[config.mk]
export PLATFORM = asap7
export DESIGN_NAME = alu_bool_pipe_flat
export DESIGN_NICKNAME = d
export VERILOG_FILES = /design/src/rtl/alu_bool_pipe_pkg.sv /design/src/rtl/alu_bool_pipe_if.sv /design/src/rtl/alu_bool_pipe_slot.sv /design/src/rtl/alu_bool_pipe.sv /design/src/flat_wrapper.sv
export SDC_FILE = /design/constraint.sdc
export NUM_CORES = 1
export LEC_CHECK = 0
export ABC_CLOCK_PERIOD_IN_PS = 299
export BUFFER_PORTS_ARGS = -buffer_cell BUFx3_ASAP7_75t_R
export CAP_MARGIN = 20
export CORE_UTILIZATION = 50
export CORNER = BC
export CTS_BUF_LIST = BUFx4_ASAP7_75t_R BUFx8_ASAP7_75t_R BUFx16f_ASAP7_75t_R
export DETAILED_ROUTE_END_ITERATION = 6
export PLACE_DENSITY = 0.72
export SYNTH_ARGS = -nofsm -noshare
export SYNTH_HDL_FRONTEND = slang
export SYNTH_SLANG_ARGS = --single-unit
export TNS_END_PERCENT = 20
[constraint.sdc]
# times in ps, capacitances in fF
create_clock -name clk -period 299 [get_ports clk]
set_input_delay 14.95 -clock clk [delete_from_list [all_inputs] [get_ports clk]]
set_output_delay 14.95 -clock clk [all_outputs]
set_load 2 [all_outputs]
[src/rtl/alu_bool_pipe_pkg.sv]
// Shared opcode encoding, legality test and depth limit for the pipelined boolean unit.
// Opcode values keep the XOR encoding of the original single-op unit.
package alu_bool_pkg;

  localparam int MAX_STAGES = 4;

  typedef enum logic [3:0] {
    OP_AND   = 4'b0000,
    OP_OR    = 4'b0001,
    OP_NAND  = 4'b0010,
    OP_NOR   = 4'b0011,
    OP_XOR   = 4'b0100,
    OP_XNOR  = 4'b0101,
    OP_ANDN  = 4'b0110,
    OP_ORN   = 4'b0111,
    OP_PASSA = 4'b1000,
    OP_NOTA  = 4'b1001
  } bool_op_e;

  function automatic logic is_legal_op(input logic [3:0] op);
    return (op <= 4'd9);
  endfunction

endpackage

[src/rtl/alu_bool_pipe_if.sv]
// Operand/result handshake bundle: issue side (in_*) and consumer side (out_*).
// The master drives operands and out_ready; the slave (the ALU block) answers.
interface alu_bool_pipe_if #(
  parameter int WIDTH = 32
);
  logic             in_valid;
  logic             in_ready;
  logic [WIDTH-1:0] A;
  logic [WIDTH-1:0] B;
  logic [3:0]       opcode;
  logic             en;
  logic             out_valid;
  logic             out_ready;
  logic [WIDTH-1:0] result;
  logic             zero;
  logic             illegal;

  modport master (
    output in_valid, A, B, opcode, en, out_ready,
    input  in_ready, out_valid, result, zero, illegal
  );

  modport slave (
    input  in_valid, A, B, opcode, en, out_ready,
    output in_ready, out_valid, result, zero, illegal
  );
endinterface

[src/rtl/alu_bool_pipe_slot.sv]
// One elastic register slot, 1-cycle latency; up_ready = empty or draining this cycle,
// so the ready path is combinational from down_ready and bubbles collapse.
module alu_bool_slot #(
  parameter int DW = 1
) (
  input  logic          clk,
  input  logic          rst,
  input  logic          up_valid,
  output logic          up_ready,
  input  logic [DW-1:0] up_dat,
  output logic          down_valid,
  input  logic          down_ready,
  output logic [DW-1:0] down_dat
);

  logic          vld_q;
  logic [DW-1:0] dat_q;

  assign up_ready   = !vld_q || down_ready;
  assign down_valid = vld_q;
  assign down_dat   = dat_q;

  // When up_ready is low the slot is full and stalled, so valid simply holds.
  always_ff @(posedge clk) begin
    if (rst) begin
      vld_q <= 1'b0;
    end else if (up_ready) begin
      vld_q <= up_valid;
    end
  end

  always_ff @(posedge clk) begin
    if (rst) begin
      dat_q <= '0;
    end else if (up_valid && up_ready) begin
      dat_q <= up_dat;
    end
  end

endmodule

[src/rtl/alu_bool_pipe.sv]
// Ten-op bitwise unit feeding a STAGES-deep elastic pipeline; result visible STAGES cycles after accept.
// Holds up to STAGES results under out_ready=0; in_ready falls only when every slot is full and stalled.
module alu_bool_pipe
  import alu_bool_pkg::*;
#(
  parameter int WIDTH  = 32,
  parameter int STAGES = 2
) (
  input logic            clk,
  input logic            rst,
  alu_bool_pipe_if.slave bus
);

  if (STAGES < 1 || STAGES > MAX_STAGES || WIDTH < 1) begin : g_param_check
    $error("alu_bool_pipe: WIDTH must be >= 1 and STAGES within 1..MAX_STAGES");
  end

  typedef struct packed {
    logic [WIDTH-1:0] result;
    logic             zero;
    logic             illegal;
  } slot_t;

  slot_t             comp;
  slot_t             dat [STAGES+1];
  logic [STAGES:0]   vld;
  logic [STAGES:0]   rdy;

  // Disabled transactions and unassigned opcodes both produce a zero result.
  always_comb begin
    comp = '0;
    if (bus.en) begin
      comp.illegal = !is_legal_op(bus.opcode);
      case (bool_op_e'(bus.opcode))
        OP_AND:   comp.result = bus.A & bus.B;
        OP_OR:    comp.result = bus.A | bus.B;
        OP_NAND:  comp.result = ~(bus.A & bus.B);
        OP_NOR:   comp.result = ~(bus.A | bus.B);
        OP_XOR:   comp.result = bus.A ^ bus.B;
        OP_XNOR:  comp.result = ~(bus.A ^ bus.B);
        OP_ANDN:  comp.result = bus.A & ~bus.B;
        OP_ORN:   comp.result = bus.A | ~bus.B;
        OP_PASSA: comp.result = bus.A;
        OP_NOTA:  comp.result = ~bus.A;
        default:  comp.result = '0;
      endcase
    end
    comp.zero = (comp.result == '0);
  end

  assign vld[0]      = bus.in_valid;
  assign dat[0]      = comp;
  assign bus.in_ready = rdy[0];
  assign rdy[STAGES] = bus.out_ready;

  for (genvar k = 0; k < STAGES; k++) begin : g_slot
    alu_bool_slot #(
      .DW($bits(slot_t))
    ) u_slot (
      .clk        (clk),
      .rst        (rst),
      .up_valid   (vld[k]),
      .up_ready   (rdy[k]),
      .up_dat     (dat[k]),
      .down_valid (vld[k+1]),
      .down_ready (rdy[k+1]),
      .down_dat   (dat[k+1])
    );
  end

  assign bus.out_valid = vld[STAGES];
  assign bus.result    = dat[STAGES].result;
  assign bus.zero      = dat[STAGES].zero;
  assign bus.illegal   = dat[STAGES].illegal;

endmodule

[src/flat_wrapper.sv]
// flat-port wrapper written by rule: the top's interface ports become plain ports
module alu_bool_pipe_flat import alu_bool_pkg::*;
#(
  parameter int WIDTH  = 32,
  parameter int STAGES = 2
)
  (clk, rst, bus_in_valid, bus_A, bus_B, bus_opcode, bus_en, bus_out_ready, bus_in_ready, bus_out_valid, bus_result, bus_zero, bus_illegal);
  alu_bool_pipe_if #(.WIDTH(WIDTH)) bus_i ();
  input logic clk;
  input logic rst;
  input wire logic [$bits(bus_i.in_valid)-1:0] bus_in_valid;
  input wire logic [$bits(bus_i.A)-1:0] bus_A;
  input wire logic [$bits(bus_i.B)-1:0] bus_B;
  input wire logic [$bits(bus_i.opcode)-1:0] bus_opcode;
  input wire logic [$bits(bus_i.en)-1:0] bus_en;
  input wire logic [$bits(bus_i.out_ready)-1:0] bus_out_ready;
  output wire logic [$bits(bus_i.in_ready)-1:0] bus_in_ready;
  output wire logic [$bits(bus_i.out_valid)-1:0] bus_out_valid;
  output wire logic [$bits(bus_i.result)-1:0] bus_result;
  output wire logic [$bits(bus_i.zero)-1:0] bus_zero;
  output wire logic [$bits(bus_i.illegal)-1:0] bus_illegal;
  assign bus_i.in_valid = bus_in_valid;
  assign bus_i.A = bus_A;
  assign bus_i.B = bus_B;
  assign bus_i.opcode = bus_opcode;
  assign bus_i.en = bus_en;
  assign bus_i.out_ready = bus_out_ready;
  assign bus_in_ready = bus_i.in_ready;
  assign bus_out_valid = bus_i.out_valid;
  assign bus_result = bus_i.result;
  assign bus_zero = bus_i.zero;
  assign bus_illegal = bus_i.illegal;
  alu_bool_pipe #(.WIDTH(WIDTH), .STAGES(STAGES)) u_core (.clk(clk), .rst(rst), .bus(bus_i));
endmodule
# Word level (Yosys, flattened, before mapping)
# Index checks and enable logic that the tools add are counted.
# totals
reg_bits	70
in_bits	73
output_inout_bits	36
wordCells	36
# classes
magnitude_cmp	1
eq_ne	9
mux	3
bitwise_logic	10
reduce_logical	9
# op_table
operator	n
32-bit one-hot mux with 10 select lines	1
32-bit inverter	5
32-bit bitwise AND	2
32-bit OR	2
32-bit logical NOT	1
32-bit two-way mux	1
32-bit XOR	1
4-bit by 3-bit == test with 1-bit output (second input constant)	4
4-bit by 2-bit == test with 1-bit output (second input constant)	2
4-bit == test (second input constant)	2
4-bit by 1-bit == test with 1-bit output (second input constant)	1
4-bit less-or-equal comparator (second input constant)	1
4-bit logical NOT	1
1-bit logical NOT	3
1-bit logical AND	2
1-bit logical OR	2
1-bit two-way mux	1

# Depth between registers and ports, before layout
# Gate-level depths: netlist of run 1.
# depth
word_depth	5
ltp_mapped	11
ltp_nobuf	9

# Modules after synthesis
# Synthesis of run 1 repeated with hierarchy kept, for this count alone.
# hier_totals
cells_unflattened	738
hier_area_um2	86.270
# modules_own_cells
module	instances	cells_per_inst	area_per_inst_um2	seq_area_each_um2
alu_bool_pipe	1	430	45.679	0.000
alu_bool_slot	2	154	20.295	10.206

# Worst setup path after synthesis of run 1
# No wires, ideal clock.
# synth_timing
kind	input-to-reg
from	input bus_opcode[2]
to	register u_core.g_slot[0].u_slot.dat_q[1]
setup_time_ps	15.4
arrival_time_ps	223.9
t_required_ps	283.6
slack_ps	59.8
stages	11
path_buffers	2
path_cell_list	BUFx4f > NOR2x2 > NAND2x2 > BUFx6f > OA21x2 > OA22x2 > AND4x1 > AND5x1 > AO31x2 > AND5x1 > AO32x1
# synth_between
elab_chain_len	4
word_cells_on_any_way	13
cone_classes	eq/ne (9); mux (2); reduce/logical (2)
# synth_lines
element	line	source
from (decl)	flat_wrapper.sv:14	input wire logic [$bits(bus_i.opcode)-1:0] bus_opcode;
4-bit == test (tied with other cells)	alu_bool_pipe.sv:34	case (bool_op_e'(bus.opcode))
32-bit one-hot mux with 10 select lines (*)	alu_bool_pipe.sv:34	
32-bit two-way mux (*)	alu_bool_pipe.sv:32	if (bus.en) begin
32-bit logical NOT (*)	alu_bool_pipe.sv:48	comp.zero = (comp.result == '0);
to (signal assigned)	alu_bool_pipe_slot.sv:36	dat_q <= up_dat;
to (decl)	alu_bool_pipe_slot.sv:17	logic [DW-1:0] dat_q;
# Every way passes the cells marked *; elsewhere a longest branch is shown, timed or not.
# A chain may end at the register's enable or synchronous reset.

# Final worst setup path of run 1
# layout_timing
from	input bus_opcode[1]
to	register u_core.g_slot[0].u_slot.dat_q[1]
# The elaborated chain is that of the path after synthesis.

==> results by group, run 1 <==
Timing
  – Final hold violation count: 0
  – Final Cycle Share: between 70 and 80%
  – Unrepaired setup endpoints after global routing: no
  – Worst Max-Slew Pin Slew: 120 ps
  – Clk_skew: approximately 2.3 ps
  – TNS Setup: 0 ps
  – Final min period: 226 ps
  – Slew Viols, Final: 0
  – Fmax: 4420 MHz
  – Final-report setup violation count: 0
  – Worst slew margin: between 60% and 70%

Yosys
  – Synth Warn #: 1
  – Yosys reg bits: 70
  – Area leader, netlist: DFFHQNx1
  – Simple-gate area share of the yosys netlist: 22.1%
  – Adder-cell share of the synthesized area: 0%
  – Cell variety after synth: 37
  – Seq/Total Area, Yosys: 21.1%
  – Compound-Gate Fraction of Synth Area: 38.3%
  – Syn nets: 923
  – Xor/xnor cell area share of the yosys netlist: 5.48%
  – Mapped Area: between 90 and 100 um^2
  – Largest family of logic cells by synthesized area: compound AO/OA/AOI/OAI gates
  – Leading post-synthesis cells by cell area: DFFHQNx1 21%, BUFx2 7.2%, AO22x1 6.2%
  – Syn Inst Count: between 800 and 900
  – Area share of the leading cell type in the synthesized netlist: between 20% and 30%
  – Syn avg cell area: 0.114 um^2

Routing
  – Final wirelength: 2160 um
  – # DRC: 0
  – Router iterations before antenna repair: 4
  – Via count: 7802
  – DRT antenna net count: 0
  – Drt first-iter violations: roughly 160
  – Post-DR vias/cell: 7.79
  – Wire per inst: 2.15 um

CTS
  – Clock sinks: 70
  – Worst-Skew Late Latency: 46 ps
  – Clock transition at the registers of the reported paths: between 15 and 20 ps
  – CTS max path bufs: 2
  – Num CTS Buffers: 9
  – H-tree depth: 3
  – CTS resizes: 0
  – Clock Root Buffer: BUFx4
  – TritonCTS clock tree: built

Worst hold path
  – Min-delay worst type: input pin to flop

Floorplanning
  – Initial Util: 50.8%
  – Die ar.: 253 um^2
  – Num ports: 109
  – Chip width: 15.9 um
  – Row cnt: 51
  – Die height: between 15 and 20 um
  – Core box area: 190 um^2

Power and ir drop
  – Max VDD drop: 2970 uV
  – Static Leakage: 68.2 nW
  – Total power: 1.04 mW
  – Pwr/cell area: 9800 nW/um^2

Job
  – Max Cap Viol: 0

Layout
  – Post-Route Utilization: 55.7%
  – Area Growth Syn to Fin: 9.62%
  – Share of cells above drive strength 1: 38.2%
  – Layout fillers: 1016
  – Final #Nets: 969
  – # diodes: 0

GRT
  – Global-route wire length before repair: around 3400 um
  – Number of global-route vias before repair: between 6000 and 7000
  – Total GRT Usage: 10.3%
  – Pin count of the biggest net entering global routing: 41
  – GRT Residual Overflow: 0

Critical path
  – Worst setup SP type: input pin
  – WP data required: 336 ps
  – Worst setup path class: input pin to flop
  – Worst-path maximum fanout: 20
  – Crit path arrival time: between 200 and 300 ps
  – CP endpoint kind: flop

Placed design
  – PortBufs: 108
  – GPL Wtd Cong: roughly 0.57
  – DPL Wire Length: 1610 um

Run status
  – Status: finished, final reports clean
## synth_stat cells
cell / number
OR2x2: 27
XNOR2x2: 10
BUFx2: 95
NOR2x1: 22
NOR2x2: 2
AND4x1: 4
AOI211x1: 1
AO32x1: 24
AO31x2: 5
BUFx4f: 1
XOR2x2: 23
AND3x1: 37
AOI221x1: 11
BUFx6f: 3
DFFHQNx1: 70
NAND2x2: 1
OAI22x1: 13
OR4x1: 4
NAND2x1: 64
BUFx3: 9
AND5x1: 2
AOI21x1: 5
NAND3x1: 4
OR5x1: 1
AO22x1: 46
OA211x2: 38
OR3x1: 35
OA21x2: 34
AND2x2: 33
INVx2: 4
INVx1: 93
OA22x2: 4
AO221x1: 11
OAI21x1: 47
AOI22x1: 5
AO21x1: 57
OA222x2: 5
## worst paths after layout
path / from / end / slack (ps) / cells past startpoint
setup reg to reg: u_core.g_slot[1].u_slot.down_valid / u_core.g_slot[0].u_slot.down_dat[10] / 91 / 5
hold reg to reg: u_core.g_slot[0].u_slot.down_dat[23] / u_core.g_slot[0].u_slot.down_dat[23] / 43 / 1
hold / removal: bus_en / u_core.g_slot[0].u_slot.down_dat[1] / 6 / 4
setup / recovery: bus_opcode[1] / u_core.g_slot[0].u_slot.down_dat[1] / 73 / 11
## per-stage QoR
stage	setup WS [ps]	cell area [um^2]	instances	hold WS, ps
after global routing	71.0	106	1002	4.20
after global placement	29.2	104	981	30.4
after floorplan	59.8	96.7	850	16.7
final	72.7	106	1002	5.51
after CTS	78.7	106	1002	4.67
after detailed placement	26.0	104	981	30.5
## placed cells by master (no fill, tap or decap), types with 13 or more instances in the layout
cell	synthesis	layout
OR3x1	35	35
AO32x1	24	24
OAI21x1	47	47
BUFx3	9	131
NAND2x1	64	64
XOR2x2	23	23
NOR2x1	22	22
AND2x2	33	33
AND3x1	37	37
INVx1	93	93
AO21x1	57	57
OAI22x1	13	13
OR2x2	27	27
DFFHQNx1	70	70
OA21x2	34	34
AO22x1	46	46
OA211x2	38	38
## what timing repair did
action / 4_1_cts / 5_1_grt
setup buffers: 0 / 0
hold buffers: 6 / 0
endpoints found under the hold margin: 6 / 0
## critical path: stages
cell      delay (ps)
BUFx3             22
NOR2x2            15
BUFx3             25
AND3x1            22
AO21x1            15
AO22x1            19
AOI221x1          19
AND4x1            30
AO31x2            16
AND5x1            29
AO32x1            19
## metal layers
metal	track usage (%)	vias to the layer above	part of all wire [%]	routed length (um)
M4	2.22	62	11	233
M3	19.9	505	47	1010
M6	0	0	0	0
M1	-	3065	-	-
M7	0	-	0	0
M2	25.4	4170	40	855
M5	2.22	0	2.8	60
## cell families (layout without fill, tap and decap cells)
logic type	after synthesis	in the layout
compound gates	306	306
simple gates	236	236
buf+inv	205	255
flops	70	70
xor+xnor	33	33
## final cells by class
cell class                      count  area [um^2]  area share, %
Multi-Input combinational cell    575         63.7           60.1
Timing Repair Buffer              143         12.8           12.1
Tap cell                          102         2.97           2.81
Clock buffer                       15         1.82           1.72
Sequential cell                    70         20.4           19.3
Inverter                           97         4.30           4.06
## power by group
group | internal (mW) | switching, mW | leakage [nW] | total (mW)
clock network | 0.147 | 0.114 | 1.45 | 0.261
logic | 0.192 | 0.198 | 55.3 | 0.390
registers | 0.379 | 0.00847 | 11.4 | 0.388
total | 0.718 | 0.321 | 68.2 | 1.04
## registers in the layout, summed over array words and instances (netlist names)
| register | count |
|---|---|
| u_core.g_slot.u_slot.down_dat | 68 |
| u_core.g_slot.u_slot.down_valid | 2 |
Note: power is estimated with default switching activity, not from simulation.
==> inputs of run 2 (changes only) <==
ABC_CLOCK_PERIOD_IN_PS = 235   (was 299)
clock period = 235 ps   (was 299 ps; I/O delays follow)
==> results by group, run 2 (same netlist as run 1, synthesis figures left out) <==
Timing
  – Worst slew margin: 69.7% (was 62.6%)
  – Clk_skew: 2.93 ps (was 2.31 ps)
  – Unrepaired setup endpoints after global routing: no (unchanged)
  – Final-report setup violation count: 0 (unchanged)
  – Final hold violation count: 0 (unchanged)
  – Final min period: 197 ps
  – Fmax: a little over 5000 MHz
  – Final Cycle Share: 83.8%
  – Worst Max-Slew Pin Slew: 97.0 ps (was 120 ps)
  – Slew Viols, Final: 0 (unchanged)
  – Final worst setup slack: 38.0 ps (was 72.7 ps)

Critical path
  – Flop-to-flop setup slack: 44 ps (was 91 ps)
  – Worst-path maximum fanout: 23 (was 20)
  – WP data required: 272 ps (was 336 ps)
  – Worst setup SP type: input pin (unchanged)
  – Crit path from: bus_opcode[1] (unchanged)
  – CP endpoint kind: flop (unchanged)
  – Worst R2R Start: u_core.g_slot[1].u_slot.down_valid (unchanged)
  – Crit path arrival time: 234 ps (was 263 ps)
  – Worst R2R Path Depth: 5 (unchanged)
  – Critical Path Slowest Stage Cell: AND5x1 (was AND4x1)
  – CP cell instances: BUFx3 -> BUFx6f -> OR2x2 -> AO21x1 -> AO31x2 -> AND4x1 -> AND5x1 -> AO31x2 -> AND5x1 -> AO32x1 (was BUFx3 -> NOR2x2 -> BUFx3 -> AND3x1 -> AO21x1 -> AO22x1 -> AOI221x1 -> AND4x1 -> AO31x2 -> AND5x1 -> AO32x1)
  – Worst r2r dst: u_core.g_slot[0].u_slot.down_dat[15] (was u_core.g_slot[0].u_slot.down_dat[10])
  – Worst setup path class: input pin to flop (unchanged)
  – Crit-path max cell delay: 34 ps (was 30 ps)

Routing
  – DR WL M3: 1020 um (was 1010 um)
  – Post-DR vias/cell: 7.51 (was 7.79)
  – Top sig layer: M6 (was M5)
  – # DRC: 0 (unchanged)
  – DRT M2 WL: 853 um (was 855 um)
  – Wire per inst: 2.08 um (was 2.15 um)
  – Router iterations before antenna repair: 4 (unchanged)
  – DRT antenna net count: 0 (unchanged)
  – Drt first-iter violations: 167 (was 157)
  – Final wirelength: 2190 um (was 2160 um)
  – M4 wire len: 262 um (was 233 um)
  – Via count: 7920 (was 7802)

Floorplanning
  – Num ports: 109 (unchanged)
  – Initial Util: 50.8% (unchanged)
  – Core box area: 190 um^2 (unchanged)
  – Chip width: 15.9 um (unchanged)
  – Die height: 15.9 um (unchanged)
  – Row cnt: 51 (unchanged)
  – Die ar.: 253 um^2 (unchanged)

CTS
  – CTS resizes: 0 (unchanged)
  – Worst-Skew Late Latency: 46 ps (about the same)
  – CTS max path bufs: 2 (unchanged)
  – Clock Root Buffer: BUFx4 (unchanged)
  – Clock sinks: 70 (unchanged)
  – Clock transition at the registers of the reported paths: 16 ps (about the same)
  – TritonCTS clock tree: built (unchanged)
  – H-tree depth: 3 (unchanged)
  – Num CTS Buffers: 9 (unchanged)

GRT
  – Number of global-route vias before repair: 6987 (was 6720)
  – Pin count of the biggest net entering global routing: 53 (was 41)
  – Total GRT Usage: 10.5% (was 10.3%)
  – GRT Residual Overflow: 0 (unchanged)
  – Global-route wire length before repair: 3460 um (was 3370 um)

Worst hold path
  – Hold EP: u_core.g_slot[0].u_slot.down_valid (was u_core.g_slot[0].u_slot.down_dat[1])
  – Min-delay src: bus_out_ready (was bus_en)
  – Hold path cells: 4 (unchanged)
  – Min-delay worst type: input pin to flop (unchanged)

Power and ir drop
  – Max VDD drop: 3460 uV (was 2970 uV)
  – Static Leakage: 74.0 nW (was 68.2 nW)
  – Pwr/cell area: 12200 nW/um^2 (was 9800 nW/um^2)
  – Total power: 1.37 mW (was 1.04 mW)

Layout
  – Most frequent cells in the layout: 164 x BUFx3, 93 x INVx1, 70 x DFFHQNx1, 64 x NAND2x1, 57 x AO21x1 (was 131 x BUFx3, 93 x INVx1, 70 x DFFHQNx1, 64 x NAND2x1, 57 x AO21x1)
  – Final #Nets: 1022 (was 969)
  – Share of cells above drive strength 1: 41.7% (was 38.2%)
  – Commonest non-fill, non-tap cell in the layout: BUFx3 (unchanged)
  – Largest register FFs: 68 (unchanged)
  – Area Growth Syn to Fin: 15.6% (was 9.62%)
  – # diodes: 0 (unchanged)

Job
  – Max Cap Viol: 0 (unchanged)

Placed design
  – Post-Place Worst Slack: -11.8 ps (was 26.0 ps)
  – DPL Wire Length: 1680 um (was 1610 um)
  – GPL Wtd Cong: 0.585 (was 0.569)
  – PortBufs: 108 (unchanged)

Run status
  – Status: finished, final reports clean (unchanged)
run 2: per-stage QoR:
stage	area [um^2]	hold WS [ps]	cells	setup TNS (ps)	utilization (%)
after floorplan	96.7	13.5	850	0	-
after global placement	109	26.5	1033	-10.2	57.4
after detailed placement	109	26.6	1033	-11.8	57.4
after CTS	112	2.94	1055	0	58.7
after global routing	112	3.44	1055	0	58.7
final	112	4.49	1055	0	58.7
run 2: cell type report:
type / instances / area (um^2)
clock buffer: 15 / 1.82
multi-input combinational: 575 / 63.7
inverter: 97 / 4.30
tap: 102 / 2.97
sequential: 70 / 20.4
timing repair buffer: 196 / 18.5
fill: 1015 / 78.7
run 2: how the worst max path moves through the flow:
| stage | to | cells after the start |
|---|---|---|
| after floorplan | u_core.g_slot[0].u_slot.down_dat[1] | 11 |
| after global placement | u_core.g_slot[0].u_slot.down_dat[1] | 9 |
| after CTS | u_core.g_slot[0].u_slot.down_dat[1] | 11 |
| after detailed placement | u_core.g_slot[0].u_slot.down_dat[1] | 9 |
| final | u_core.g_slot[0].u_slot.down_dat[1] | 10 |
| after global routing | u_core.g_slot[0].u_slot.down_dat[1] | 10 |
run 2: worst max-delay path, delay by kind of cell:
family	cells	cell delay [ps]
AND/OR/NAND/NOR	4	106
AO/OA/AOI/OAI	4	69
buffers and inverters	2	41
run 2: where the power goes:
part | internal [mW] | switching (mW) | leakage [nW]
clock | 0.187 | 0.145 | 1.45
combinational | 0.281 | 0.262 | 61.1
sequential | 0.482 | 0.0105 | 11.4
total | 0.950 | 0.417 | 74.0
run 2: per-layer routing:
layer | up-vias | track usage [%]
M5 | 2 | 2.12
M6 | 0 | 0
M7 | - | 0
M1 | 3171 | -
M2 | 4196 | 26.4
M4 | 55 | 2.19
M3 | 496 | 20.2
run 2: what timing repair did:
action,4_1_cts,5_1_grt
hold endpoints to repair,6,0
hold buffers,7,0
setup buffers,0,0
==> inputs of run 3 (changes only) <==
ABC_AREA = 1   (was not set)
ABC_CLOCK_PERIOD_IN_PS = 180   (was 235)
PLACE_DENSITY = 0.73   (was 0.72)
clock period = 180 ps   (was 235 ps; I/O delays follow)
==> results by group, run 3 <==
Power and ir drop
  – Static Leakage: 92.0 nW (was 74.0 nW)
  – Total power: 2.03 mW (was 1.37 mW)
  – Max VDD drop: 7470 uV (was 3460 uV)
  – Pwr/cell area: 14600 nW/um^2 (was 12200 nW/um^2)

Routing
  – # DRC: 0 (unchanged)
  – DRT antenna net count: 0 (unchanged)
  – Post-DR vias/cell: 6.56 (was 7.51)
  – Router iterations before antenna repair: 3 (was 4)
  – DR WL M3: 1120 um (was 1020 um)
  – Via count: 9113 (was 7920)
  – Drt first-iter violations: 185 (was 167)
  – Wire per inst: 1.69 um (was 2.08 um)
  – Final wirelength: 2360 um (was 2190 um)
  – M4 wire len: 199 um (was 262 um)
  – DRT M2 WL: 979 um (was 853 um)

CTS
  – Clock sinks: 70 (unchanged)
  – CTS max path bufs: 2 (unchanged)
  – H-tree depth: 3 (unchanged)
  – CTS resizes: 0 (unchanged)
  – Worst-Skew Late Latency: 46 ps (about the same)
  – Num CTS Buffers: 9 (unchanged)
  – TritonCTS clock tree: built (unchanged)
  – Clock Root Buffer: BUFx4 (unchanged)
  – Clock transition at the registers of the reported paths: 15 ps (was 16 ps)

Yosys
  – Post-synth ARST share: 0% (unchanged)
  – Seq/Total Area, Yosys: 16.9% (was 21.1%)
  – Yosys reg bits: 70 (unchanged)
  – Leading post-synthesis cells by cell area: DFFHQNx1 17%, NOR2x1 14%, NAND2x1 13% (was DFFHQNx1 21%, BUFx2 7.2%, AO22x1 6.2%)
  – Synth Warn #: 1 (unchanged)
  – Area leader, netlist: DFFHQNx1 (unchanged)
  – Syn avg cell area: 0.106 um^2 (was 0.114 um^2)
  – Syn Inst Count: 1141 (was 850)
  – Most frequent cell after synthesis: NOR2x1 (was BUFx2)
  – Top post-synthesis cells by count: 189 x NOR2x1, 185 x NAND2x1, 147 x INVx1 (was 95 x BUFx2, 93 x INVx1, 70 x DFFHQNx1)
  – Syn nets: 1214 (was 923)
  – Area share of the leading cell type in the synthesized netlist: 16.9% (was 21.1%)
  – Cell variety after synth: 25 (was 37)
  – Ys flop type: DFFHQNx1 (unchanged)
  – Mapped Area: 121 um^2 (was 96.7 um^2)

Critical path
  – WP data required: 224 ps (was 272 ps)
  – Worst setup path class: flop to flop (was input pin to flop)
  – Worst setup SP type: flop (was input pin)
  – Crit path arrival time: 217 ps (was 234 ps)
  – Worst R2R Path Depth: 8 (was 5)
  – CP endpoint kind: flop (unchanged)
  – Worst r2r dst: u_core.g_slot[0].u_slot.down_dat[15] (unchanged)
  – Worst R2R Start: u_core.g_slot[1].u_slot.down_valid (unchanged)
  – Flop-to-flop setup slack: 8 ps (was 44 ps)
  – Worst-path maximum fanout: 16 (was 23)

Timing
  – Final hold violation count: 0 (unchanged)
  – Slew Viols, Final: 0 (unchanged)
  – Unrepaired setup endpoints after global routing: no (unchanged)
  – Final worst setup slack: 7.87 ps (was 38.0 ps)
  – Clk_skew: 2.58 ps (was 2.93 ps)
  – Final hold slack: 3.04 ps (was 4.49 ps)
  – Worst slew margin: 80.0% (was 69.7%)
  – Final Cycle Share: 95.6%
  – Worst Max-Slew Pin Slew: 64.1 ps (was 97.0 ps)
  – Final min period: 172 ps
  – Fmax: 5810 MHz
  – Final-report setup violation count: 0 (unchanged)

Floorplanning
  – Initial Util: 50.5% (was 50.8%)
  – Num ports: 109 (unchanged)
  – Core box area: 239 um^2 (was 190 um^2)
  – Row cnt: 57 (was 51)
  – Chip width: 17.5 um (was 15.9 um)
  – Die height: 17.5 um (was 15.9 um)
  – Die ar.: 307 um^2 (was 253 um^2)

Worst hold path
  – Hold path cells: 4 (unchanged)
  – Min-delay worst type: input pin to flop (unchanged)
  – Min-delay src: bus_in_valid (was bus_out_ready)
  – Hold EP: u_core.g_slot[0].u_slot.down_valid (unchanged)

Layout
  – Layout Cells excl Fill: 1390 (was 1055)
  – Area taken by flip-flops and latches: 20.4 um^2 (unchanged)
  – Commonest non-fill, non-tap cell in the layout: BUFx3 (unchanged)
  – # diodes: 0 (unchanged)
  – Share of cells above drive strength 1: 31.4% (was 41.7%)
  – Layout fillers: 1428 (was 1015)
  – Final #Nets: 1344 (was 1022)
  – Multi-input logic area: 84.4 um^2 (was 63.7 um^2)
  – Area Growth Syn to Fin: 15.8% (was 15.6%)
  – Most frequent cells in the layout: 190 x BUFx3, 188 x NOR2x1, 184 x NAND2x1, 145 x INVx1, 87 x AOI21x1 (was 164 x BUFx3, 93 x INVx1, 70 x DFFHQNx1, 64 x NAND2x1, 57 x AO21x1)
  – Largest register FFs: 68 (unchanged)

GRT
  – Pin count of the biggest net entering global routing: 35 (was 53)
  – GRT Residual Overflow: 0 (unchanged)
  – Total GRT Usage: 9.57% (was 10.5%)
  – Global-route wire length before repair: 3910 um (was 3460 um)
  – Number of global-route vias before repair: 8622 (was 6987)

Placed design
  – GPL Wtd Cong: 0.546 (was 0.585)
  – DPL Wire Length: 1960 um (was 1680 um)
  – Placed insts: 1368 (was 1033)
  – PortBufs: 108 (unchanged)
  – Post-Place Worst Slack: -35.5 ps (was -11.8 ps)

Run status
  – Status: finished, final reports clean (unchanged)

Job
  – Max Cap Viol: 0 (unchanged)
-- run 3: logic make-up (layout without fill, tap and decap cells) --
kind of cell	after synthesis	count (layout)	share of synthesized area [%]
xor+xnor	22	22	2.93
flops	70	70	16.9
buf+inv	268	403	13.2
simple gates	467	467	37.7
compound gates	314	314	29.2
-- run 3: how the worst max path moves through the flow --
stage | start | endpoint | slack (ps)
final | u_core.g_slot[1].u_slot.down_valid | u_core.g_slot[0].u_slot.down_dat[15] | 8
after floorplan | bus_opcode[2] | u_core.g_slot[0].u_slot.down_dat[1] | -26
after detailed placement | bus_opcode[2] | u_core.g_slot[0].u_slot.down_dat[1] | -36
after global placement | bus_opcode[0] | u_core.g_slot[0].u_slot.down_dat[1] | -32
after CTS | u_core.g_slot[1].u_slot.down_valid | u_core.g_slot[0].u_slot.down_dat[18] | 8
after global routing | u_core.g_slot[1].u_slot.down_valid | u_core.g_slot[0].u_slot.down_dat[1] | 0.5
-- run 3: metrics by stage --
| step | util, % | TNS (ps) | cell area (um^2) |
|---|---|---|---|
| after floorplan | - | -172 | 121 |
| final | 58.5 | 0 | 140 |
| after global placement | 57.6 | -445 | 137 |
| after global routing | 58.5 | 0 | 140 |
| after CTS | 58.5 | 0 | 140 |
| after detailed placement | 57.6 | -504 | 137 |
-- run 3: layer usage --
metal	GRT usage [%]	share of wire, %
M3	18.9	48
M7	0	0
M4	1.90	8.4
M2	23.8	42
M6	0	0
M5	1.87	2.3
-- run 3: final cells by class --
type | instances | share of cell area (%)
Multi-Input combinational cell | 803 | 60.5
Timing Repair Buffer | 235 | 16.3
Sequential cell | 70 | 14.6
Inverter | 152 | 4.88
Tap cell | 114 | 2.38
Clock buffer | 14 | 1.28
Clock inverter | 2 | 0.0940
-- run 3: critical path, cell delays in order (launching register included) --
cell and delay, ps:
DFFHQNx1 42, NOR2x1 13, AND2x2 19, INVx2 8, AND2x4 15, INVx2 10, BUFx6f 19, AO21x1 18
OA211x2 25
-- run 3: timing repair --
item | 4_1_cts | 5_1_grt
hold buffers | 6 | 0
setup buffers | 0 | 0
endpoints found under the hold margin | 12 | 0
-- run 3: where the power goes --
part           leakage (nW)  internal (mW)  total [mW]  switching, mW
combinational          79.2          0.420       0.923          0.503
clock                  1.55          0.249       0.451          0.202
sequential             11.3          0.638       0.661         0.0227
total                  92.0           1.31        2.03          0.728
